Note: the PDK is modified. The flow below ran on IHP SG13G2 with a modified .lib file, in which the cells' delays, pin capacitances and power were randomly rescaled. The results are therefore not those of the original IHP SG13G2. The other PDK files (.lef, .gds, wire RC) are unchanged.

### config.mk
export PLATFORM = ihp-sg13g2
export DESIGN_NAME = memory_access
export DESIGN_NICKNAME = d
export VERILOG_FILES = /design/src/rtl/riscv_pkg.sv /design/src/rtl/memory_access_load_align.sv /design/src/rtl/memory_access.sv
export SDC_FILE = /design/constraint.sdc
export NUM_CORES = 1
export LEC_CHECK = 0
export BUFFER_PORTS_ARGS = -buffer_cell sg13g2_buf_2
export CAP_MARGIN = 20
export CORE_MARGIN = 25
export CORE_UTILIZATION = 54
export CTS_CLUSTER_SIZE = 8
export DETAILED_ROUTE_END_ITERATION = 10
export LIB_FILES = /design/modified/sg13g2_stdcell_typ_1p20V_25C.lib
export PLACE_DENSITY_LB_ADDON = 0.3
export SETUP_SLACK_MARGIN = 0.4
export SYNTH_ARGS = -nofsm -noshare
export SYNTH_HDL_FRONTEND = slang
export SYNTH_SLANG_ARGS = --single-unit
### constraint.sdc
create_clock -name clk -period 2.1 [get_ports clk]
set_clock_uncertainty 0.2 [all_clocks]
set_input_delay 0.21 -clock clk [delete_from_list [all_inputs] [get_ports clk]]
set_output_delay 0.21 -clock clk [all_outputs]
set_load 0.01 [all_outputs]
### src/rtl/riscv_pkg.sv
// Shared RV32 types: data word, memory op encoding, access-fault flags
// and the byte-enable / store-data helpers used by the memory stage.
package riscv;

    typedef logic [31:0] data_t;

    typedef enum logic [3:0] {
        MEM_NONE = 4'd0,
        MEM_LB   = 4'd1,
        MEM_LH   = 4'd2,
        MEM_LW   = 4'd3,
        MEM_LBU  = 4'd4,
        MEM_LHU  = 4'd5,
        MEM_SB   = 4'd6,
        MEM_SH   = 4'd7,
        MEM_SW   = 4'd8
    } mem_op_t;

    localparam logic FAULT_NONE   = 1'b0;
    localparam logic FAULT_ACCESS = 1'b1;

    function automatic logic is_load(mem_op_t op);
        return op inside {MEM_LB, MEM_LH, MEM_LW, MEM_LBU, MEM_LHU};
    endfunction

    function automatic logic is_store(mem_op_t op);
        return op inside {MEM_SB, MEM_SH, MEM_SW};
    endfunction

    function automatic logic misaligned(mem_op_t op, logic [1:0] off);
        logic half;
        logic word;
        half = op inside {MEM_LH, MEM_LHU, MEM_SH};
        word = op inside {MEM_LW, MEM_SW};
        return (half && off[0]) || (word && (off != 2'b00));
    endfunction

    function automatic logic [3:0] store_be(mem_op_t op, logic [1:0] off);
        case (op)
            MEM_SB:  return 4'b0001 << off;
            MEM_SH:  return off[1] ? 4'b1100 : 4'b0011;
            MEM_SW:  return 4'b1111;
            default: return 4'b0000;
        endcase
    endfunction

    // Narrow stores replicate across lanes so be alone selects the bytes.
    function automatic data_t store_wdata(mem_op_t op, data_t wd);
        case (op)
            MEM_SB:  return {4{wd[7:0]}};
            MEM_SH:  return {2{wd[15:0]}};
            default: return wd;
        endcase
    endfunction

endpackage

### src/rtl/memory_access_load_align.sv
// Combinational load lane extraction: picks the byte/half lane by
// address offset and sign- or zero-extends according to the op.
module load_align
    import riscv::*;
(
    input  mem_op_t    op,
    input  logic [1:0] offset,
    input  data_t      rdata,
    output data_t      data
);

    logic [7:0]  lane_b;
    logic [15:0] lane_h;

    always_comb begin
        lane_b = rdata[8*offset +: 8];
        lane_h = offset[1] ? rdata[31:16] : rdata[15:0];
        data   = '0;
        case (op)
            MEM_LB:  data = {{24{lane_b[7]}}, lane_b};
            MEM_LBU: data = {24'd0, lane_b};
            MEM_LH:  data = {{16{lane_h[15]}}, lane_h};
            MEM_LHU: data = {16'd0, lane_h};
            MEM_LW:  data = rdata;
            default: data = '0;
        endcase
    end

endmodule

### src/rtl/memory_access.sv
// Memory stage: one load/store in flight over a req/gnt/rvalid bus.
// Define MISALIGNED_TRAP_EN to fault misaligned half/word accesses.
module memory_access
    import riscv::*;
#(
    parameter int TIMEOUT = 16
) (
    input  logic        clk,
    input  logic        rst,
    input  logic        in_valid,
    output logic        in_ready,
    input  mem_op_t     op,
    input  data_t       addr,
    input  data_t       wdata,
    input  logic [4:0]  rd,
    output logic        out_valid,
    input  logic        out_ready,
    output logic [31:0] out_data,
    output logic [4:0]  out_rd,
    output logic        out_fault,
    output logic        dmem_req,
    output logic        dmem_we,
    output logic [3:0]  dmem_be,
    output logic [31:0] dmem_addr,
    output logic [31:0] dmem_wdata,
    input  logic        dmem_gnt,
    input  logic        dmem_rvalid,
    input  logic [31:0] dmem_rdata
);

    typedef enum logic [1:0] {
        S_IDLE,
        S_REQ,
        S_WAIT,
        S_DONE
    } state_t;

    localparam int CW = $clog2(TIMEOUT + 1);
    localparam logic [CW-1:0] CNT_LAST = CW'(TIMEOUT - 1);

    state_t        state_q, state_d;
    mem_op_t       op_q;
    data_t         addr_q;
    data_t         wdata_q;
    logic [4:0]    rd_q;
    data_t         data_q, data_d;
    logic          fault_q, fault_d;
    logic [CW-1:0] cnt_q, cnt_d;
    logic          take;
    logic          trap;
    data_t         load_data;

`ifdef MISALIGNED_TRAP_EN
    assign trap = misaligned(op, addr[1:0]);
`else
    assign trap = 1'b0;
`endif

    load_align u_align (
        .op     (op_q),
        .offset (addr_q[1:0]),
        .rdata  (dmem_rdata),
        .data   (load_data)
    );

    always_comb begin
        state_d = state_q;
        data_d  = data_q;
        fault_d = fault_q;
        cnt_d   = cnt_q;
        take    = 1'b0;
        case (state_q)
            S_IDLE: begin
                if (in_valid) begin
                    take = 1'b1;
                    if (op == MEM_NONE) begin
                        data_d  = addr;
                        fault_d = FAULT_NONE;
                        state_d = S_DONE;
                    end else if (trap) begin
                        data_d  = '0;
                        fault_d = FAULT_ACCESS;
                        state_d = S_DONE;
                    end else begin
                        state_d = S_REQ;
                    end
                end
            end
            S_REQ: begin
                if (dmem_gnt) begin
                    if (is_store(op_q)) begin
                        data_d  = '0;
                        fault_d = FAULT_NONE;
                        state_d = S_DONE;
                    end else begin
                        cnt_d   = '0;
                        state_d = S_WAIT;
                    end
                end
            end
            S_WAIT: begin
                // A response on the last allowed cycle still wins.
                if (dmem_rvalid) begin
                    data_d  = load_data;
                    fault_d = FAULT_NONE;
                    state_d = S_DONE;
                end else if (cnt_q == CNT_LAST) begin
                    data_d  = '0;
                    fault_d = FAULT_ACCESS;
                    state_d = S_DONE;
                end else begin
                    cnt_d = cnt_q + 1'b1;
                end
            end
            S_DONE: begin
                if (out_ready) begin
                    state_d = S_IDLE;
                end
            end
            default: state_d = S_IDLE;
        endcase
    end

    always_ff @(posedge clk) begin
        if (rst) begin
            state_q <= S_IDLE;
            op_q    <= MEM_NONE;
            addr_q  <= '0;
            wdata_q <= '0;
            rd_q    <= '0;
            data_q  <= '0;
            fault_q <= FAULT_NONE;
            cnt_q   <= '0;
        end else begin
            state_q <= state_d;
            data_q  <= data_d;
            fault_q <= fault_d;
            cnt_q   <= cnt_d;
            if (take) begin
                op_q    <= op;
                addr_q  <= addr;
                wdata_q <= wdata;
                rd_q    <= rd;
            end
        end
    end

    assign in_ready   = (state_q == S_IDLE);
    assign out_valid  = (state_q == S_DONE);
    assign out_data   = data_q;
    assign out_rd     = rd_q;
    assign out_fault  = fault_q;

    // Bus fields come straight from the captured op, so they hold until gnt.
    assign dmem_req   = (state_q == S_REQ);
    assign dmem_we    = dmem_req && is_store(op_q);
    assign dmem_be    = !dmem_req        ? 4'b0000 :
                        is_store(op_q)   ? store_be(op_q, addr_q[1:0]) :
                                           4'b1111;
    assign dmem_addr  = {addr_q[31:2], 2'b00};
    assign dmem_wdata = store_wdata(op_q, wdata_q);

endmodule

### ihp-sg13g2_excerpts/config.mk
# Some lines of ihp-sg13g2/config.mk
# The design's config.mk overrides what is set with ?=.
export DONT_USE_CELLS += \
sg13g2_lgcp_1 \
sg13g2_sighold \
sg13g2_slgcp_1 \
sg13g2_dfrbp_2
export IO_PLACER_V ?= Metal2
export IO_PLACER_H ?= Metal3
export CORE_MARGIN ?= 17.5
export PLACE_DENSITY ?= 0.65
export MIN_ROUTING_LAYER    ?= Metal2
export MAX_ROUTING_LAYER    ?= Metal5
### ihp-sg13g2_excerpts/tech.lef
# Some lines of ihp-sg13g2/lef/sg13g2_tech.lef
LAYER Metal1
  TYPE ROUTING ;
  DIRECTION HORIZONTAL ;
  PITCH 0.42 ;
  WIDTH 0.16 ;
END Metal1
LAYER Metal2
  TYPE ROUTING ;
  DIRECTION VERTICAL ;
  PITCH 0.48 ;
  WIDTH 0.20 ;
END Metal2
LAYER Metal3
  TYPE ROUTING ;
  DIRECTION HORIZONTAL ;
  PITCH 0.42 ;
  WIDTH 0.20 ;
END Metal3
LAYER Metal4
  TYPE ROUTING ;
  DIRECTION VERTICAL ;
  PITCH 0.48 ;
  WIDTH 0.20 ;
END Metal4
LAYER Metal5
  TYPE ROUTING ;
  DIRECTION HORIZONTAL ;
  PITCH 0.42 ;
  WIDTH 0.20 ;
END Metal5
# Some lines of ihp-sg13g2/lef/sg13g2_stdcell.lef
SITE CoreSite
  CLASS CORE ;
  SIZE 0.48 BY 3.78 ;
END CoreSite
### ihp-sg13g2_excerpts/setRC.tcl
# Some lines of ihp-sg13g2/setRC.tcl
# Resistance in kohm and capacitance in pF, per um of wire. Final timing uses extracted values instead.
set_layer_rc -layer Metal2 -resistance 2.53519E-03 -capacitance 1.69121E-04
set_layer_rc -layer Metal3 -resistance 1.54329E-03 -capacitance 1.82832E-04
set_layer_rc -layer Metal4 -resistance 6.31424E-04 -capacitance 1.66454E-04
set_layer_rc -layer Metal5 -resistance 6.84051E-04 -capacitance 8.57431E-05
set_wire_rc -signal -resistance 2.07259E-03 -capacitance 1.73072E-04
set_wire_rc -clock -resistance 2.48603E-03 -capacitance 1.44812E-04
### ihp-sg13g2_excerpts/modified/cells.lib
/* modified .lib: these are not the original PDK's values */
/* An excerpt, not the whole library; the values are the modified ones that the flow read. Cells:
   for some kinds of gate, the type with the most instances after synthesis of the first run. Some
   cells of the worst setup path after synthesis of the first run are included. Some of that path's
   arcs have their delay table, with only the index points near the path's slews and loads. Where
   several tables fit an arc's edges, the slowest sets its delay; tables that set no delay on this
   path are left out. Further tables are examples, with their first few index points only.
   Everything else is left out. */
/* /design/modified/sg13g2_stdcell_typ_1p20V_25C.lib (modified) */
library (sg13g2_stdcell_typ_1p20V_25C) {
  delay_model : table_lookup;
  capacitive_load_unit (1,pf);
  leakage_power_unit : "1pW";
  time_unit : "1ns";
  voltage_unit : "1V";
  nom_voltage : 1.2;
  power_lut_template (POWER_7x7ds1) {
    variable_1 : input_transition_time;
    variable_2 : total_output_net_capacitance;
  }
  lu_table_template (TIMING_DELAY_7x7ds1) {
    variable_1 : input_net_transition;
    variable_2 : total_output_net_capacitance;
  }
  power_lut_template (passive_POWER_7x1ds1) {
    variable_1 : input_transition_time;
  }
  cell (sg13g2_a21oi_1) {
    area : 9.072;
    cell_leakage_power : 88.1473;
    pin (Y) {
      direction : "output";
      function : "!((A1*A2)+B1)";
      internal_power () {
        related_pin : "B1";
        rise_power (POWER_7x7ds1) {
          index_1 ("0.0186, 0.0966, 0.174");
          index_2 ("0.001, 0.0234");
          values ( \
            "0.0024914, 0.00298849", \
            "0.00242536, 0.00271201", \
            "0.00259645, 0.00262697" \
          );
        }
      }
    }
    pin (A1) {
      direction : "input";
      capacitance : 0.00373726;
    }
    pin (A2) {
      direction : "input";
      capacitance : 0.00378137;
    }
    pin (B1) {
      direction : "input";
      capacitance : 0.00356908;
    }
  }
  cell (sg13g2_a221oi_1) {
    area : 14.5152;
    pin (Y) {
      direction : "output";
      function : "!((A1*A2)+(B1*B2)+C1)";
      timing () {
        related_pin : "A2";
        timing_sense : negative_unate;
        timing_type : combinational;
        when : "(A1 * B1 * !B2 * !C1)";
        cell_rise (TIMING_DELAY_7x7ds1) {
          index_1 ("0.0186, 0.0966");
          index_2 ("0.001, 0.0234");
          values ( \
            "0.164883, 0.442408", \
            "0.206954, 0.486226" \
          );
        }
      }
    }
    pin (A1) {
      direction : "input";
      capacitance : 0.00367852;
    }
    pin (A2) {
      direction : "input";
      capacitance : 0.00372306;
    }
    pin (B1) {
      direction : "input";
      capacitance : 0.00362642;
    }
    pin (B2) {
      direction : "input";
      capacitance : 0.00374553;
    }
    pin (C1) {
      direction : "input";
      capacitance : 0.00354132;
    }
  }
  cell (sg13g2_and2_1) {
    area : 9.072;
    cell_leakage_power : 86.6943;
    pin (X) {
      direction : "output";
      function : "(A*B)";
      timing () {
        related_pin : "A";
        timing_sense : positive_unate;
        timing_type : combinational;
        cell_rise (TIMING_DELAY_7x7ds1) {
          index_1 ("0.0186, 0.0966, 0.174");
          index_2 ("0.001, 0.0234");
          values ( \
            "0.078894, 0.160748", \
            "0.1172, 0.200212", \
            "0.142337, 0.226332" \
          );
        }
      }
    }
    pin (A) {
      direction : "input";
      capacitance : 0.00355958;
    }
    pin (B) {
      direction : "input";
      capacitance : 0.00355057;
    }
  }
  cell (sg13g2_buf_1) {
    area : 7.2576;
    cell_leakage_power : 78.3251;
    pin (X) {
      direction : "output";
      function : "A";
    }
    pin (A) {
      direction : "input";
      capacitance : 0.00289714;
    }
  }
  cell (sg13g2_buf_8) {
    area : 23.5872;
    pin (X) {
      direction : "output";
      function : "A";
      timing () {
        related_pin : "A";
        timing_sense : positive_unate;
        timing_type : combinational;
        cell_fall (TIMING_DELAY_7x7ds1) {
          index_1 ("0.0186, 0.0966, 0.174");
          index_2 ("0.001, 0.1872");
          values ( \
            "0.0844747, 0.172303", \
            "0.134265, 0.223714", \
            "0.167416, 0.259764" \
          );
        }
      }
    }
    pin (A) {
      direction : "input";
      capacitance : 0.0109642;
    }
  }
  cell (sg13g2_dfrbpq_1) {
    area : 48.9888;
    cell_leakage_power : 403.308;
    pin (Q) {
      direction : "output";
      function : "IQ";
      timing () {
        related_pin : "CLK";
        timing_sense : non_unate;
        timing_type : rising_edge;
        cell_rise (TIMING_DELAY_7x7ds1) {
          index_1 ("0.0186, 0.0966, 0.174");
          index_2 ("0.001, 0.0234");
          values ( \
            "0.19539, 0.276945", \
            "0.242354, 0.324627", \
            "0.27444, 0.356563" \
          );
        }
      }
    }
    pin (CLK) {
      direction : "input";
      capacitance : 0.00301895;
      internal_power () {
        rise_power (passive_POWER_7x1ds1) {
          index_1 ("0.0186, 0.0966");
          values ( \
            "0.00839557, 0.00810198" \
          );
        }
      }
    }
    pin (D) {
      direction : "input";
      capacitance : 0.00154739;
    }
    pin (RESET_B) {
      direction : "input";
      capacitance : 0.00554446;
    }
    ff (IQ,IQN) {
      clear : "RESET_B'";
      clocked_on : "CLK";
      next_state : "D";
    }
  }
  cell (sg13g2_inv_1) {
    area : 5.4432;
    cell_leakage_power : 61.7431;
    pin (Y) {
      direction : "output";
      function : "!(A)";
      timing () {
        related_pin : "A";
        timing_sense : negative_unate;
        timing_type : combinational;
        cell_rise (TIMING_DELAY_7x7ds1) {
          index_1 ("0.0186, 0.0966, 0.174");
          index_2 ("0.001, 0.0234, 0.039");
          values ( \
            "0.0166574, 0.0687665, 0.103791", \
            "0.0322651, 0.103177, 0.139597", \
            "0.040062, 0.130434, 0.171102" \
          );
        }
      }
    }
    pin (A) {
      direction : "input";
      capacitance : 0.00283878;
    }
  }
  cell (sg13g2_mux2_1) {
    area : 18.144;
    cell_leakage_power : 130.56;
    pin (X) {
      direction : "output";
      function : "(!S*A0)+(S*A1)";
      timing () {
        related_pin : "A0";
        timing_sense : positive_unate;
        timing_type : combinational;
        cell_rise (TIMING_DELAY_7x7ds1) {
          index_1 ("0.0186, 0.0966, 0.174");
          index_2 ("0.001, 0.0234");
          values ( \
            "0.0832059, 0.157582", \
            "0.120608, 0.195335", \
            "0.14606, 0.221728" \
          );
        }
      }
    }
    pin (A0) {
      direction : "input";
      capacitance : 0.00325324;
    }
    pin (A1) {
      direction : "input";
      capacitance : 0.00337499;
    }
    pin (S) {
      direction : "input";
      capacitance : 0.00590886;
    }
  }
  cell (sg13g2_nand2_1) {
    area : 7.2576;
    cell_leakage_power : 47.9349;
    pin (Y) {
      direction : "output";
      function : "!(A*B)";
      timing () {
        related_pin : "A";
        timing_sense : negative_unate;
        timing_type : combinational;
        cell_rise (TIMING_DELAY_7x7ds1) {
          index_1 ("0.0186, 0.0966, 0.174");
          index_2 ("0.001, 0.0234");
          values ( \
            "0.0215821, 0.0825173", \
            "0.0415203, 0.123037", \
            "0.0514703, 0.155143" \
          );
        }
      }
      internal_power () {
        related_pin : "B";
        rise_power (POWER_7x7ds1) {
          index_1 ("0.0186, 0.0966, 0.174");
          index_2 ("0.001, 0.0234, 0.039");
          values ( \
            "0.00157288, 0.00169185, 0.00167195", \
            "0.00144987, 0.00158208, 0.00158627", \
            "0.00154368, 0.00153236, 0.00156228" \
          );
        }
      }
    }
    pin (A) {
      direction : "input";
      capacitance : 0.00378057;
    }
    pin (B) {
      direction : "input";
      capacitance : 0.00390134;
    }
  }
  cell (sg13g2_nor2b_2) {
    area : 12.7008;
    pin (Y) {
      direction : "output";
      function : "!(A+!B_N)";
      timing () {
        related_pin : "B_N";
        timing_sense : positive_unate;
        timing_type : combinational;
        cell_rise (TIMING_DELAY_7x7ds1) {
          index_1 ("0.0186, 0.0966, 0.174");
          index_2 ("0.001, 0.0468, 0.078");
          values ( \
            "0.10291, 0.280316, 0.397952", \
            "0.152725, 0.330286, 0.448295", \
            "0.185797, 0.364397, 0.48236" \
          );
        }
      }
    }
    pin (A) {
      direction : "input";
      capacitance : 0.00544478;
    }
    pin (B_N) {
      direction : "input";
      capacitance : 0.00257325;
    }
  }
  cell (sg13g2_nor3_1) {
    area : 9.072;
    cell_leakage_power : 97.9366;
    pin (Y) {
      direction : "output";
      function : "!(A+B+C)";
    }
    pin (A) {
      direction : "input";
      capacitance : 0.00289054;
    }
    pin (B) {
      direction : "input";
      capacitance : 0.00290137;
    }
    pin (C) {
      direction : "input";
      capacitance : 0.00278281;
    }
  }
  cell (sg13g2_o21ai_1) {
    area : 9.072;
    cell_leakage_power : 92.4472;
    pin (Y) {
      direction : "output";
      function : "!((A1+A2)*B1)";
      timing () {
        related_pin : "A1";
        timing_sense : negative_unate;
        timing_type : combinational;
        cell_rise (TIMING_DELAY_7x7ds1) {
          index_1 ("0.0186, 0.0966, 0.174");
          index_2 ("0.001, 0.0234, 0.039");
          values ( \
            "0.0915729, 0.306369, 0.453448", \
            "0.130627, 0.350764, 0.498231", \
            "0.156021, 0.388758, 0.536765" \
          );
        }
      }
    }
    pin (A1) {
      direction : "input";
      capacitance : 0.00333783;
    }
    pin (A2) {
      direction : "input";
      capacitance : 0.00330719;
    }
    pin (B1) {
      direction : "input";
      capacitance : 0.00317753;
    }
  }
  cell (sg13g2_or2_2) {
    area : 10.8864;
    pin (X) {
      direction : "output";
      function : "(A+B)";
      timing () {
        related_pin : "B";
        timing_sense : positive_unate;
        timing_type : combinational;
        cell_fall (TIMING_DELAY_7x7ds1) {
          index_1 ("0.0186, 0.0966, 0.174");
          index_2 ("0.001, 0.0468");
          values ( \
            "0.0982352, 0.165793", \
            "0.127761, 0.19553", \
            "0.151803, 0.220789" \
          );
        }
      }
    }
    pin (A) {
      direction : "input";
      capacitance : 0.00279994;
    }
    pin (B) {
      direction : "input";
      capacitance : 0.00260334;
    }
  }
  cell (sg13g2_or3_1) {
    area : 12.7008;
    cell_leakage_power : 80.4692;
    pin (X) {
      direction : "output";
      function : "(A+B+C)";
    }
    pin (A) {
      direction : "input";
      capacitance : 0.00295742;
    }
    pin (B) {
      direction : "input";
      capacitance : 0.0028815;
    }
    pin (C) {
      direction : "input";
      capacitance : 0.00273951;
    }
  }
  cell (sg13g2_tiehi) {
    area : 7.2576;
    cell_leakage_power : 40.0656;
    pin (L_HI) {
      direction : "output";
      function : "1";
    }
  }
  cell (sg13g2_xnor2_1) {
    area : 14.5152;
    cell_leakage_power : 128.546;
    pin (Y) {
      direction : "output";
      function : "!(A^B)";
      timing () {
        related_pin : "A";
        timing_sense : non_unate;
        timing_type : combinational;
        cell_rise (TIMING_DELAY_7x7ds1) {
          index_1 ("0.0186, 0.0966");
          index_2 ("0.001, 0.0234");
          values ( \
            "0.0625555, 0.214377", \
            "0.0942285, 0.25137" \
          );
        }
      }
    }
    pin (A) {
      direction : "input";
      capacitance : 0.00511583;
    }
    pin (B) {
      direction : "input";
      capacitance : 0.00463036;
    }
  }
}
(results with the modified .lib)
* Yosys cells after proc, flatten, opt, wreduce, memory -nomap -nowiden
Cells that the tools add are included.
** Word-level totals
- Output and inout bits :: 110
- Input bits :: 111
- Flip-flop bits (word level) :: 113
- Logic and storage cells :: 77
** Operators by class
- Mux-type cells :: 36
- Eq/ne operators :: 21
- Reductions and logical operators :: 9
- Shifts and indexed selects :: 2
- Add/subtract/negate cells :: 1
** Operator list (count)
- $mux W32 :: 6
- $pmux W32 S5 :: 1
- $pmux W32 S3 :: 1
- $pmux W32 S2 :: 1
- $shiftx A32 B6 Y8 :: 1
- $mux W5 :: 4
- $eq A4 B3 Y1 const B :: 4
- $mux W16 :: 1
- $mux W2 :: 6
- $mux W4 :: 3
- $pmux W4 S3 :: 1
- $pmux W5 S2 :: 1
- $mux W1 :: 9
- $eq A4 B2 Y1 const B :: 2
- $ne A2 B1 Y1 const B :: 4
- $ne A2 B2 Y1 const B :: 4
- $pmux W2 S4 :: 1
- $reduce_and A6 Y1 :: 1
- $reduce_bool A3 Y1 :: 2
- $add A5 B1 Y5 const B :: 1
- $eq A5 B4 Y1 const B :: 1
- $reduce_and A5 Y1 :: 1
- $eq A2 B2 Y1 const B :: 2
- $eq A4 B1 Y1 const B :: 1
- 10 further kinds :: 10

* Depth between registers and ports, before layout
Gate-level depths: netlist of the first run.
- Depth in word-level cells :: 5
- Gate-level depth with buffers :: 9

* Hierarchy
Synthesis of the first run repeated with hierarchy kept, for this count alone.
** Second synthesis, totals
- Cell total of the unflattened synthesis :: 900
- Area total of the unflattened synthesis :: 13702.1 um2
** By module, submodules not included
- memory_access :: sequential area each 5535.7 um2, instances 1, area each 12586.9 um2, cells an instance 796
- load_align :: sequential area each 0.0 um2, instances 1, area each 1115.2 um2, cells an instance 104

* Worst setup path before layout of the first run
No wires, ideal clock.
- Kind :: register -> register
- Start point :: register op_q[3]
- End point :: register data_q[7], in the netlist out_data[7]
- Period minus slack after synthesis :: 1901 ps
- Path buffers :: 4
- Stages on the path, launching flop included :: 10
- Setup time :: 188 ps
- Path slack :: 199 ps
- Arrival time :: 1513 ps
- Path through :: dfrbpq_1 > buf_8 > nor2b_2 > a221oi_1 > or3_1 > buf_8 > or2_2 > buf_16 > buf_16 > a221oi_1
** Between the ends
- Word-level cells in the longest chain between the ends :: 4
- Elaborated cells on any way between the ends :: 14
** RTL lines
- start, declared :: RTL line memory_access.sv:42 : mem_op_t op_q;
- start signal, assigned :: RTL line memory_access.sv:140 : op_q <= op;
- $eq A4 B2 Y1 (tied with other cells) :: RTL line memory_access_load_align.sv:19 : case (op)
- $pmux W32 S5 or $reduce_bool A3 Y1 (tied branches) :: RTL line memory_access_load_align.sv:19, riscv_pkg.sv:27
- $mux W32 or $ne A2 B1 Y1 (tied branches)
- $pmux W32 S3 or $reduce_and A6 Y1 (tied branches)
- end signal, assigned :: RTL line memory_access.sv:136 : data_q <= data_d;
- end, declared :: RTL line memory_access.sv:46 : data_t data_q, data_d;
Several ways; a longest one is shown, not always the timed one.
A chain may end at the register's enable or synchronous reset.

* Worst setup path in the final report of the first run
- Start point :: register op_q[1]
- End point :: register data_q[28], in the netlist out_data[28]
Same word-level chain as after synthesis.

* Cells and area after synthesis of the first run, for the excerpt's cell types
** Cells by type
- nand2_1 :: count 186, area of all instances 1349.9 um2
- a21oi_1 :: count 118, area of all instances 1070.5 um2
- dfrbpq_1 :: count 113, area of all instances 5535.7 um2
- buf_1 :: count 83, area of all instances 602.4 um2
- a221oi_1 :: count 44, area of all instances 638.7 um2
- inv_1 :: count 44, area of all instances 239.5 um2
- and2_1 :: count 42, area of all instances 381.0 um2
- nor3_1 :: count 37, area of all instances 335.7 um2
- mux2_1 :: count 20, area of all instances 362.9 um2
- o21ai_1 :: count 16, area of all instances 145.2 um2
- buf_8 :: count 7, area of all instances 165.1 um2
- nor2b_2 :: count 5, area of all instances 63.5 um2
- or3_1 :: count 3, area of all instances 38.1 um2
- xnor2_1 :: count 2, area of all instances 29.0 um2
- or2_2 :: count 1, area of all instances 10.9 um2
- tiehi :: count 1, area of all instances 7.3 um2
- other types (21) :: count 133, area of all instances 1529.3 um2
- all cells :: count 855, area of all instances 12504.6 um2

* Worst setup path after synthesis of the first run, arc by arc
No wires, ideal clock.
** Launch
- Kind :: register -> register
- Clock arrival at the launching flip-flop :: 0.0000 ns
** Arcs
- dfrbpq_1 :: pins CLK->Q, edge in and out rise->rise, input transition 0.0000 ns, fanout 1, load 0.0112 pF, cell delay 0.2211 ns
- buf_8 :: pins A->X, edge in and out rise->rise, input transition 0.0701 ns, fanout 7, load 0.0201 pF, cell delay 0.1184 ns
- nor2b_2 :: pins B_N->Y, edge in and out rise->rise, input transition 0.0347 ns, fanout 2, load 0.0074 pF, cell delay 0.1379 ns
- a221oi_1 :: pins B2->Y, edge in and out rise->fall, input transition 0.0822 ns, fanout 4, load 0.0135 pF, cell delay 0.1814 ns
- or3_1 :: pins B->X, edge in and out fall->fall, input transition 0.1795 ns, fanout 1, load 0.0108 pF, cell delay 0.1822 ns
- buf_8 :: pins A->X, edge in and out fall->fall, input transition 0.0511 ns, fanout 7, load 0.0436 pF, cell delay 0.1254 ns
- or2_2 :: pins B->X, edge in and out fall->fall, input transition 0.0438 ns, fanout 1, load 0.0215 pF, cell delay 0.1380 ns
- buf_16 :: pins A->X, edge in and out fall->fall, input transition 0.0521 ns, fanout 5, load 0.0717 pF, cell delay 0.1229 ns
- buf_16 :: pins A->X, edge in and out fall->fall, input transition 0.0406 ns, fanout 10, load 0.0366 pF, cell delay 0.1071 ns
- a221oi_1 :: pins A2->Y, edge in and out fall->rise, input transition 0.0316 ns, fanout 1, load 0.0015 pF, cell delay 0.1785 ns
** At the end point
- Arrival time :: 1.5129 ns
- Required time :: 1.7119 ns
- Path slack :: 0.1990 ns

(results with the modified .lib)
==> Flow_metrics.wiki, run 1 <==
{| class="wikitable"
! Metric !! Value
|-
| Status || finished, violations left
|-
| Violated checks || max-fanout violations, negative setup slack
|-
| Switching share of power || 0.3217
|-
| Most instantiated flip-flop cell in the synthesis netlist || sg13g2_dfrbpq_1
|-
| Slowest cell on crit path || sg13g2_a22oi_1
|-
| Master cell of the clock root buffer || sg13g2_buf_8
|-
| Largest family of logic cells by synthesized area || simple AND/OR/NAND/NOR gates
|-
| H-tree levels || 5
|-
| Remaining design rule violation count || 0
|-
| Net switching power of the design || between 0.003 and 0.004 W
|-
| Post-Synthesis Cell Area || between 0.01 and 0.015 mm²
|-
| Half-perimeter wire length of the detailed placement result || 27,830 µm
|-
| Starting utilization of the core area || 0.5592
|-
| Die H || between 200 and 250 µm
|-
| Static Leak || about 270 nW
|-
| Insertion delay to the later sink of the worst-skew pair || about 600 ps
|-
| Overall overflow remaining after global route || 0
|-
| Area Overhead vs Synth || 73.93%
|-
| Total of flip-flops plus latches after synthesis || about 110
|-
| Yosys top cell by area || sg13g2_dfrbpq_1
|-
| Seq/Total Area, Yosys || 0.4427
|-
| First-pass GRT wire length || about 64,000 µm
|-
| Well-Tap Cells || 0
|-
| Clock period minus worst slack || around 2700 ps
|-
| Die extent in x || 202.2 µm
|-
| Maximum number of buffers from clock root to sink || 3
|-
| Number of buffers added by the clock tree synthesis step || 49
|-
| Average cell area after synthesis || between 10 and 15 µm²
|-
| Fraction of layout cells with a size suffix above 1 || 0.4290
|-
| Post-layout nets || between 1,500 and 2,000
|-
| Warnings from Yosys || 1
|-
| Data arrival at the endpoint of the critical path || 2830 ps
|-
| Clock share of power || 0.389
|-
| PnR worst setup slack || -596.8 ps
|-
| Minimum hold slack || just under 70 ps
|-
| Total number of vias || around 10,000
|-
| Largest stage delay on the critical path || between 300 and 400 ps
|-
| Sort of element at the end of the critical path || flip-flop
|-
| First drt pass iteration count || 5
|-
| WL per Instance || roughly 43 µm
|-
| Setup repair after global routing missed its margin || yes
|-
| Max cap viols || 0
|-
| GP Congestion || ~0.55
|-
| Top-count cell post-synth || sg13g2_nand2_1
|-
| TritonCTS clock tree || built
|-
| Count of cell types in the netlist || 37
|-
| Cell internal power dissipation || about 0.0064 W
|-
| Final Hold Viols || 0
|-
| Peak ir drop on the vdd network || 13.75 mV
|-
| FMAX || between 0.3 and 0.4 GHz
|-
| Remaining number of nets flagged by the antenna check after routing || 0
|-
| Fraction of the mapped netlist area in compound gates || 0.1740
|-
| Max-slew headroom || 0.7838
|-
| Setup CP Type || reg2reg
|-
| Input/output buffers || roughly 220
|-
| Number of max-slew violations in the final report || 0
|-
| Sequential fraction of design power || 0.289
|-
| Synthesized-area fraction occupied by xor and xnor cells || 0.002322
|-
| Post-Route WL || 61,450 µm
|-
| Post-route clock period utilization || 1.284
|-
| Antenna diode instance count || 0
|-
| Overall power consumption || ~0.0095 W
|-
| Critical Path Most Common Cell || sg13g2_buf_1
|-
| Number of antenna violations at the first check in global routing || 0
|-
| Path category of the worst min-delay check || in2reg
|-
| Element type at the critical path start || flip-flop
|-
| Std-Cell Core Area || about 0.022 mm²
|-
| Slack of the worst reg-to-reg path || -600 ps
|-
| First DRT Iteration DRCs || between 1,500 and 2,000
|-
| Gr usage total || 0.1364
|-
| Vias/cell || 7.175
|-
| Floorplan die area || between 0.04 and 0.05 mm²
|-
| Comb power frac || 0.322
|-
| Post-synthesis mux area share || 0.03207
|-
| Worst path required time || approximately 2200 ps
|-
| Worst hold path stage count || 5
|-
| Pin count of the biggest net entering global routing || 17
|-
| Number of rows created at floorplan || 39
|-
| Transition time at the pin with the least slew margin || 542.0 ps
|-
| Max-fanout violation count || 1
|-
| Most used standard cells in the synthesized netlist || sg13g2_nand2_1 (186), sg13g2_a21oi_1 (118), sg13g2_dfrbpq_1 (113), sg13g2_buf_1 (83)
|-
| Cells traversed along the worst timing path || buf_1 -> buf_8 -> buf_1 -> inv_1 -> o21ai_1 -> a22oi_1 -> buf_2 -> a21o_1 -> a221oi_1
|-
| Final setup fails || 67
|-
| Area share of the largest cell type after synthesis || 0.4427
|-
| Critical path fanouts, max || 8
|-
| Basic-gate share of the synthesized area counting and, or, nand and nor cells || 0.2353
|-
| Depth of the most critical reg-to-reg path || 9
|-
| Cell area power density || roughly 430 mW/mm²
|-
| Top area cells in the synthesized netlist || sg13g2_dfrbpq_1 (44%), sg13g2_nand2_1 (11%), sg13g2_a21oi_1 (8.6%)
|-
| Vias in the first global route || between 8,000 and 9,000
|-
| Top-level I/O count || ~220
|-
| Mapped Cells || 855
|-
| Sinks on Clock Net || about 110
|-
| Clock-pin slew on the worst setup and hold paths || 40 ps
|}
==> per-stage QoR <==
stage	instances	instance area [µm²]	util	TNS [ps]	worst slack, ps
floorplan	968	13350	-	0	232.1
global placement	1197	15140	0.6772	0	91.07
detailed placement	1197	15140	0.6772	0	29.13
CTS	1404	19430	0.8691	-505.9	-67.82
global route	1436	21750	0.9727	-21410	-543.4
finish	1436	21750	0.9727	-20170	-596.8
==> kinds of logic (layout without fill, tap and decap cells) <==
group | after synthesis | in the layout
flops | 113 | 113
simple gates | 354 | 354
mux | 21 | 21
other cells | 2 | 115
xor+xnor | 2 | 2
buf+inv | 159 | 627
compound gates | 204 | 204
==> repair_timing <==
| item | 4_1_cts | 5_1_grt |
|---|---|---|
| pin swaps | 11 | 126 |
| endpoints found under the hold margin | 112 | 3 |
| hold buffers | 110 | 1 |
| setup buffers | 33 | 31 |
| gates resized for setup | 112 | 303 |
| setup endpoints to repair | 137 | 141 |
==> power groups by stage <==
| stage | sequential [W] | combinational, W | clock (W) |
|---|---|---|---|
| CTS | 0.00268 | 0.00201 | 0.00347 |
| global placement | 0.00269 | 0.00165 | 0 |
| global route | 0.00274 | 0.00314 | 0.00376 |
| finish | 0.00273 | 0.00305 | 0.00368 |
| floorplan | 0.00268 | 0.00115 | 0 |
| detailed placement | 0.00270 | 0.00167 | 0 |
==> registers in the layout, indices dropped and copies added, names as in the netlist <==
signal,count
addr_q,32
cnt_q,5
op_q,4
out_data,32
out_fault,1
out_rd,5
state_q,2
wdata_q,32
==> path summary, 6_finish.rpt <==
path	start	end
setup / recovery	op_q[1]	out_data[28]
hold / removal	dmem_gnt	state_q[1]
setup reg to reg	op_q[1]	out_data[28]
hold reg to reg	addr_q[16]	addr_q[16]
==> area by class of cell <==
type,count,area [µm²]
timing repair buffer,519,6991
multi-input combinational,581,6476
fill,224,611.5
tie,115,834.6
sequential,113,5548
inverter,44,259.5
clock buffer,64,1640
==> per-layer routing <==
layer / vias up / wire length (µm) / part of all wire / track usage
Metal1: 3998 / - / - / -
Metal2: 4918 / 27030 / 0.44 / 0.3595
Metal3: 1297 / 22530 / 0.37 / 0.1913
Metal4: 91 / 11460 / 0.19 / 0.01535
Metal5: - / 427 / 0.0069 / 0
==> cells in the final DEF, fill, tap and decap left out, types with 7 or more instances in the layout <==
cell                  synthesis  final
sg13g2_buf_2                 16    265
sg13g2_dfrbpq_2               0      7
sg13g2_buf_1                 83     78
sg13g2_a21oi_1              118     28
sg13g2_buf_16                 4     37
sg13g2_and2_1                42     41
sg13g2_nor2_2                 1     15
sg13g2_a221oi_1              44     44
sg13g2_o21ai_1               16     16
sg13g2_nor2b_1               13     12
sg13g2_nand2_1              186    100
sg13g2_tiehi                  1    113
sg13g2_inv_1                 44     41
sg13g2_buf_8                  7     92
sg13g2_dlygate4sd3_1          0    111
sg13g2_nand2_2                0     86
sg13g2_dfrbpq_1             113    106
sg13g2_mux2_1                20     19
sg13g2_a21o_1                19     19
sg13g2_a21oi_2                0     90
sg13g2_nor3_1                37     31
sg13g2_nand2b_1              15     15
==> critical path: cells and delay by family (launching register included) <==
kind                   cells  cell delay (ps)
AOI/OAI and AO/OA          4             1120
DFF                        1              270
buffers and inverters      5              840
No activity file was read; power rests on OpenSTA's default activity.
==> run 2, diff against run 1 <==
CELL_PAD_IN_SITES_DETAIL_PLACEMENT = 1   (was unset)
CELL_PAD_IN_SITES_GLOBAL_PLACEMENT = 1   (was unset)
CORE_UTILIZATION = 41   (was 54)
(results with the modified .lib)
==> run 2 against run 1 <==
  * The flow still finishes with violations (max-fanout violations, negative setup slack)
  * Highest routed layer unchanged
  * Sequential share of layout area is 0.24 points lower
  * Critical path depth is 1 lower
  * Largest power group unchanged
  * Die area is 23% higher
==> Flow_metrics.wiki, run 2 (synthesis gave the netlist of run 1 again) <==
{| class="wikitable"
! Metric !! Value
|-
| Status || finished, violations left (unchanged)
|-
| Violated checks || max-fanout violations, negative setup slack (unchanged)
|-
| Number of max-slew violations in the final report || 0 (unchanged)
|-
| Worst R2R Start || op_q[1] (unchanged)
|-
| Vias in the first global route || 8,701 (was 8,407)
|-
| Max cap viols || 0 (unchanged)
|-
| Max-fanout violation count || 1 (unchanged)
|-
| Final Hold Viols || 0 (unchanged)
|-
| Clock period minus worst slack || 2536 ps (was 2697 ps)
|-
| Clock-pin slew on the worst setup and hold paths || 40 ps (about the same)
|-
| Overall overflow remaining after global route || 0 (unchanged)
|-
| Worst path required time || 2190 ps (was 2230 ps)
|-
| Number of buffers and inverters on the critical path || 3 (was 5)
|-
| Slowest cell on crit path || sg13g2_a221oi_1 (was sg13g2_a22oi_1)
|-
| Critical Path Most Common Cell || sg13g2_a221oi_1 (was sg13g2_buf_1)
|-
| First DRT Iteration DRCs || 1,089 (was 1,797)
|-
| Pin count of the biggest net entering global routing || 17 (unchanged)
|-
| CP Depth || 8 (was 9)
|-
| Die extent in x || 224.6 µm (was 202.2 µm)
|-
| Starting utilization of the core area || 0.4231 (was 0.5592)
|-
| Sinks on Clock Net || 113 (unchanged)
|-
| WL per Instance || 43.30 µm (was 42.79 µm)
|-
| Critical path fanouts, max || 8 (unchanged)
|-
| First drt pass iteration count || 5 (unchanged)
|-
| Most frequent standard cell in the layout excluding fill and tap cells || sg13g2_buf_2 (unchanged)
|-
| Depth of the most critical reg-to-reg path || 8 (was 9)
|-
| Half-perimeter wire length of the detailed placement result || 31,130 µm (was 27,830 µm)
|-
| Remaining number of nets flagged by the antenna check after routing || 0 (unchanged)
|-
| TritonCTS clock tree || built (unchanged)
|-
| GP Congestion || 0.5641 (was 0.5474)
|-
| FMAX || 0.3942 GHz (was 0.3708 GHz)
|-
| Fraction of layout cells with a size suffix above 1 || 0.4605 (was 0.4290)
|-
| Overall power consumption || 0.009543 W (was 0.009455 W)
|-
| Static Leak || 384.1 nW (was 268.5 nW)
|-
| Die H || 224.6 µm (was 202.2 µm)
|-
| Post-Route Utilization || 0.7429 (was 0.9727)
|-
| Data arrival at the endpoint of the critical path || 2630 ps (was 2830 ps)
|-
| Number of buffers added by the clock tree synthesis step || 49 (unchanged)
|-
| Minimum setup slack after placement || -0.5990 ps (was 29.13 ps)
|-
| Slack of the worst reg-to-reg path || -440 ps (was -600 ps)
|-
| Cell area power density || 434.6 mW/mm² (was 434.7 mW/mm²)
|-
| Std-Cell Core Area || 0.02956 mm² (was 0.02236 mm²)
|-
| Worst min-delay path startpoint || dmem_gnt (unchanged)
|-
| Vias/cell || 6.748 (was 7.175)
|-
| Number of fill cells in the layout || 1,765 (was 224)
|-
| H-tree levels || 5 (unchanged)
|-
| Footprint of the flip-flops and latches || 0.005548 mm² (unchanged)
|-
| Worst hold path stage count || 5 (unchanged)
|-
| Most frequent cells in the layout || sg13g2_buf_2 (255), sg13g2_nand2_2 (131), sg13g2_tiehi (113), sg13g2_dlygate4sd3_1 (108), sg13g2_dfrbpq_1 (106) (was sg13g2_buf_2 (265), sg13g2_tiehi (113), sg13g2_dlygate4sd3_1 (111), sg13g2_dfrbpq_1 (106), sg13g2_nand2_1 (100))
|-
| Path category of the worst min-delay check || in2reg (unchanged)
|-
| First-pass GRT wire length || 72,340 µm (was 63,850 µm)
|-
| Endpoint of the worst-slack reg-to-reg timing path || out_data[14] (was out_data[28])
|-
| Post-layout nets || 1,514 (was 1,534)
|-
| CP top delay family || compound AO/OA/AOI/OAI gates (unchanged)
|-
| Largest stage delay on the critical path || 390 ps (was 320 ps)
|-
| Max-slew headroom || 0.8137 (was 0.7838)
|-
| PnR worst setup slack || -436.5 ps (was -596.8 ps)
|-
| Number of rows created at floorplan || 45 (was 39)
|-
| Post-Route WL || 61,310 µm (was 61,450 µm)
|-
| Final standard cell area without fillers || 0.02196 mm² (was 0.02175 mm²)
|-
| Number of antenna violations at the first check in global routing || 0 (unchanged)
|-
| Top-level I/O count || 221 (unchanged)
|-
| Hold path endpoint || state_q[1] (unchanged)
|-
| Total area of multi-input combinational cells || 0.006688 mm² (was 0.006476 mm²)
|-
| Final setup fails || 67 (unchanged)
|-
| Transition time at the pin with the least slew margin || 467.2 ps (was 542.0 ps)
|-
| Peak ir drop on the vdd network || 8.328 mV (was 13.75 mV)
|-
| Antenna diode instance count || 0 (unchanged)
|-
| Master cell of the clock root buffer || sg13g2_buf_8 (unchanged)
|-
| Cells traversed along the worst timing path || buf_1 -> buf_8 -> and2_1 -> a221oi_1 -> or3_2 -> buf_4 -> nor3_1 -> a221oi_1 (was buf_1 -> buf_8 -> buf_1 -> inv_1 -> o21ai_1 -> a22oi_1 -> buf_2 -> a21o_1 -> a221oi_1)
|-
| Floorplan die area || 0.05046 mm² (was 0.04087 mm²)
|-
| Area Overhead vs Synth || 75.60% (was 73.93%)
|-
| Element type at the critical path start || flip-flop (unchanged)
|-
| Input/output buffers || 218 (unchanged)
|-
| Remaining design rule violation count || 0 (unchanged)
|-
| Total number of vias || 9,555 (was 10,300)
|-
| Setup CP Type || reg2reg (unchanged)
|-
| Post-route clock period utilization || 1.208 (was 1.284)
|-
| Setup repair after global routing missed its margin || yes (unchanged)
|-
| Sort of element at the end of the critical path || flip-flop (unchanged)
|-
| Total negative slack for setup checks || -14,390 ps (was -20,170 ps)
|-
| Gr usage total || 0.1279 (was 0.1364)
|-
| Well-Tap Cells || 0 (unchanged)
|-
| Insertion delay to the later sink of the worst-skew pair || 590 ps (about the same)
|-
| Placed cell areas || 0.01513 mm² (was 0.01514 mm²)
|-
| Maximum number of buffers from clock root to sink || 3 (unchanged)
|}
==> run 2: repair_timing <==
| item | in CTS | in global routing |
|---|---|---|
| endpoints found under the setup margin | 143 | 144 |
| setup buffers | 34 | 18 |
| hold endpoints to repair | 113 | 0 |
| hold buffers | 108 | 0 |
| resized for setup | 154 | 303 |
| pin swaps | 24 | 122 |
| gates cloned | 0 | 0 |
==> run 2: where the power goes <==
group | switching (W) | internal [W] | total [W]
combinational | 0.00162 | 0.00150 | 0.00312
sequential | 0.000209 | 0.00253 | 0.00274
clock | 0.00123 | 0.00245 | 0.00368
==> run 2: final cells by class <==
cell class                      count  share of cell area
Sequential cell                   113              0.2527
Multi-Input combinational cell    581              0.3046
Clock buffer                       64             0.07470
Timing Repair Buffer              499              0.3179
Tie cell                          115             0.03801
Inverter                           44             0.01215
==> run 2: worst max-delay path by stage <==
stage	slack (ps)	start	endpoint
global route	-490	op_q[1]	out_data[14]
finish	-440	op_q[1]	out_data[14]
detailed placement	-0.6	op_q[3]	out_data[14]
CTS	-110	op_q[1]	dmem_wdata[21]
floorplan	230	op_q[3]	out_data[7]
global placement	90	op_q[0]	out_data[20]
==> run 2: metal layers <==
metal	GRT usage	share of wire	wire length (µm)	up-vias
Metal5	0	0.0014	84	-
Metal4	0.009163	0.11	6726	6
Metal3	0.1706	0.35	21760	754
Metal2	0.3527	0.53	32740	4833
Metal1	-	-	-	3962
==> run 2: tightest hold or removal path: cells and delay by family <==
family / cells / cell delay (ps)
buf+inv: 2 / 240
mux: 1 / 130
simple gates: 2 / 190
==> run 2: per-stage QoR <==
step	hold slack (ps)	cells
6_report	38.36	1416
3_3_place_gp	145.1	1192
2_1_floorplan	123.8	968
4_1_cts	-45.59	1398
3_5_place_dp	161.9	1192
5_1_grt	11.20	1416
==> run 3, diff against run 2 <==
CTS_BUF_LIST = sg13g2_buf_8 sg13g2_buf_16   (was unset)
(results with the modified .lib)
==> run 3 against run 2 <==
  * The run still ends with max-fanout violations, negative setup slack unresolved
  * Sequential power about the same
  * Worst hold slack better by 87 ps
  * Sequential cell count stayed put
  * Via count grew 2.8%
  * Core utilization rose by 0.25 points
  * Highest routed layer unchanged
==> Flow_metrics.wiki, run 3 (synthesis gave the netlist of run 1 again) <==
{| class="wikitable"
! Metric !! Value
|-
| Global-route track usage on Metal4 || 0.01584 (was 0.009163)
|-
| Final setup fails || 67 (unchanged)
|-
| Std-Cell Core Area || 0.02956 mm² (unchanged)
|-
| Comb power frac || 0.335 (was 0.327)
|-
| Insertion delay to the later sink of the worst-skew pair || 590 ps (about the same)
|-
| Overall overflow remaining after global route || 0 (unchanged)
|-
| Total number of vias || 9,824 (was 9,555)
|-
| Sort of element at the end of the critical path || flip-flop (unchanged)
|-
| Post-layout nets || 1,524 (was 1,514)
|-
| Largest stage delay on the critical path || 400 ps (was 390 ps)
|-
| Max-slew headroom || 0.8140 (was 0.8137)
|-
| Starting utilization of the core area || 0.4231 (unchanged)
|-
| PnR worst setup slack || -340.7 ps (was -436.5 ps)
|-
| WL per Instance || 44.92 µm (was 43.30 µm)
|-
| Gr usage total || 0.1387 (was 0.1279)
|-
| Data arrival at the endpoint of the critical path || 2570 ps (was 2630 ps)
|-
| Number of rows created at floorplan || 45 (unchanged)
|-
| Well-Tap Cells || 0 (unchanged)
|-
| Final Hold Viols || 0 (unchanged)
|-
| Most frequent cells in the layout || sg13g2_buf_2 (240), sg13g2_nand2_2 (123), sg13g2_tiehi (113), sg13g2_dlygate4sd3_1 (109), sg13g2_dfrbpq_1 (104) (was sg13g2_buf_2 (255), sg13g2_nand2_2 (131), sg13g2_tiehi (113), sg13g2_dlygate4sd3_1 (108), sg13g2_dfrbpq_1 (106))
|-
| Max cap viols || 0 (unchanged)
|-
| Minimum setup slack after placement || -0.5990 ps (unchanged)
|-
| GP Congestion || 0.5641 (unchanged)
|-
| Static Leak || 378.4 nW (was 384.1 nW)
|-
| Cells traversed along the worst timing path || buf_2 -> buf_8 -> and2_1 -> a221oi_1 -> or3_2 -> buf_8 -> buf_8 -> nor3_1 -> a221oi_1 (was buf_1 -> buf_8 -> and2_1 -> a221oi_1 -> or3_2 -> buf_4 -> nor3_1 -> a221oi_1)
|-
| Number of buffers added by the clock tree synthesis step || 49 (unchanged)
|-
| Vias/cell || 6.889 (was 6.748)
|-
| Remaining design rule violation count || 0 (unchanged)
|-
| Violated checks || max-fanout violations, negative setup slack (unchanged)
|-
| Antenna diode instance count || 0 (unchanged)
|-
| Post-Route WL || 64,060 µm (was 61,310 µm)
|-
| GR peak layer || Metal2 (unchanged)
|-
| Worst path required time || 2230 ps (was 2190 ps)
|-
| FMAX || 0.4097 GHz (was 0.3942 GHz)
|-
| Die H || 224.6 µm (unchanged)
|-
| Global routing usage on Metal3 || 0.1753 (was 0.1706)
|-
| Number of antenna violations at the first check in global routing || 0 (unchanged)
|-
| Slack of the worst reg-to-reg path || -340 ps (was -440 ps)
|-
| Net switching power of the design || 0.003115 W (was 0.003065 W)
|-
| Maximum number of buffers from clock root to sink || 3 (unchanged)
|-
| TritonCTS clock tree || built (unchanged)
|-
| Depth of the most critical reg-to-reg path || 9 (was 8)
|-
| Placed cell areas || 0.01513 mm² (unchanged)
|-
| CP top delay family || compound AO/OA/AOI/OAI gates (unchanged)
|-
| Critical Path Most Common Cell || sg13g2_buf_8 (was sg13g2_a221oi_1)
|-
| Peak ir drop on the vdd network || 14.21 mV (was 8.328 mV)
|-
| Die extent in x || 224.6 µm (unchanged)
|-
| Most frequent standard cell in the layout excluding fill and tap cells || sg13g2_buf_2 (unchanged)
|-
| End of the critical path || out_data[24] (was out_data[14])
|-
| Clock share of power || 0.377 (was 0.386)
|-
| Total negative slack for setup checks || -11,560 ps (was -14,390 ps)
|-
| Final standard cell area without fillers || 0.02203 mm² (was 0.02196 mm²)
|-
| Transition time at the pin with the least slew margin || 466.3 ps (was 467.2 ps)
|-
| Top-level I/O count || 221 (unchanged)
|-
| Metal2 track utilization from global routing || 0.3892 (was 0.3527)
|-
| Endpoint of the worst-slack reg-to-reg timing path || out_data[24] (was out_data[14])
|-
| Pin count of the biggest net entering global routing || 17 (unchanged)
|-
| Setup repair after global routing missed its margin || yes (unchanged)
|-
| Clock period minus worst slack || 2441 ps (was 2536 ps)
|-
| Number of max-slew violations in the final report || 0 (unchanged)
|-
| Number of buffers and inverters on the critical path || 4 (was 3)
|-
| Slowest cell on crit path || sg13g2_a221oi_1 (unchanged)
|-
| CP Depth || 9 (was 8)
|-
| Max-fanout violation count || 1 (unchanged)
|-
| Worst Setup SP || op_q[1] (unchanged)
|-
| Vias in the first global route || 8,970 (was 8,701)
|-
| Clock-pin slew on the worst setup and hold paths || 40 ps (about the same)
|-
| H-tree levels || 5 (unchanged)
|-
| Input/output buffers || 218 (unchanged)
|-
| Sequential fraction of design power || 0.288 (was 0.287)
|-
| Remaining number of nets flagged by the antenna check after routing || 0 (unchanged)
|-
| Fraction of layout cells with a size suffix above 1 || 0.4460 (was 0.4605)
|-
| Cell internal power dissipation || 0.006381 W (was 0.006478 W)
|-
| First-pass GRT wire length || 77,820 µm (was 72,340 µm)
|-
| Sinks on Clock Net || 113 (unchanged)
|-
| Critical path fanouts, max || 7 (was 8)
|-
| Element type at the critical path start || flip-flop (unchanged)
|-
| Status || finished, violations left (unchanged)
|-
| Path category of the worst min-delay check || in2reg (unchanged)
|-
| Master cell of the clock root buffer || sg13g2_buf_8 (unchanged)
|-
| Setup CP Type || reg2reg (unchanged)
|-
| Floorplan die area || 0.05046 mm² (unchanged)
|-
| Post-route clock period utilization || 1.162 (was 1.208)
|-
| Half-perimeter wire length of the detailed placement result || 31,130 µm (unchanged)
|-
| Switching share of power || 0.3280 (was 0.3211)
|-
| First DRT Iteration DRCs || 1,188 (was 1,089)
|-
| Worst R2R Start || op_q[1] (unchanged)
|-
| Area Overhead vs Synth || 76.17% (was 75.60%)
|-
| First drt pass iteration count || 5 (unchanged)
|-
| Cell area power density || 431.1 mW/mm² (was 434.6 mW/mm²)
|}
## run 3: cell count changes in the layout (fill, tap and decap cells not counted), moves of 3 or more
cell	before	now
sg13g2_buf_1	73	77
sg13g2_buf_2	255	240
sg13g2_buf_8	76	80
sg13g2_inv_1	41	56
sg13g2_nand2_1	55	63
sg13g2_nand2_2	131	123
sg13g2_nor4_1	1	4
sg13g2_nor4_2	7	4
## run 3: final cells by class
class	count	area, µm²
Tie cell	115	834.6
Multi-Input combinational cell	581	6633
Sequential cell	113	5552
Fill cell	1785	7526
Timing Repair Buffer	509	7165
Clock buffer	49	1504
Clock inverter	15	81.65
Inverter	44	259.5
## run 3: what timing repair did
item	CTS	global route
setup endpoints to repair	143	145
hold buffers	109	0
pin swaps	79	88
setup buffers	41	20
resized for setup	254	200
hold endpoints to repair	113	0
cloned	0	0
## run 3: worst min path at each step
stage / from / endpoint / slack [ps] / cells past startpoint
after CTS: in_valid / op_q[1] / 10 / 5
after detailed placement: cnt_q[4] / cnt_q[4] / 160 / 2
final: in_valid / addr_q[22] / 130 / 6
after global routing: dmem_rdata[7] / out_data[7] / 90 / 5
after global placement: cnt_q[4] / cnt_q[4] / 150 / 2
after floorplan: cnt_q[4] / cnt_q[4] / 120 / 2
## run 3: through the flow
stage	utilization	hold WS [ps]	std cells	total power, W
final	0.7454	125.7	1426	0.009496
after detailed placement	0.5118	161.9	1192	0.004442
after global placement	0.5118	145.1	1192	0.004395
after global routing	0.7454	94.00	1426	0.009729
after floorplan	-	123.8	968	0.003823
after CTS	0.6890	12.00	1406	0.008547
## run 3: power by group through the flow
| stage | Clock [W] | Sequential (W) | Combinational (W) |
|---|---|---|---|
| floorplan | 0 | 0.00268 | 0.00115 |
| global placement | 0 | 0.00269 | 0.00170 |
| detailed placement | 0 | 0.00271 | 0.00174 |
| CTS | 0.00341 | 0.00269 | 0.00244 |
| global route | 0.00366 | 0.00275 | 0.00331 |
| finish | 0.00358 | 0.00274 | 0.00318 |
## run 3: worst reg2reg max path: cells and delay by family, from the launching register on
kind	cells	stage delay [ps]
simple gates	3	490
compound gates	2	720
flops	1	250
buf+inv	4	520
## run 3: routing by layer
metal	part of all wire	wire length [µm]
Metal2	0.53	33700
Metal5	0.00059	38
Metal3	0.35	22270
Metal4	0.13	8041
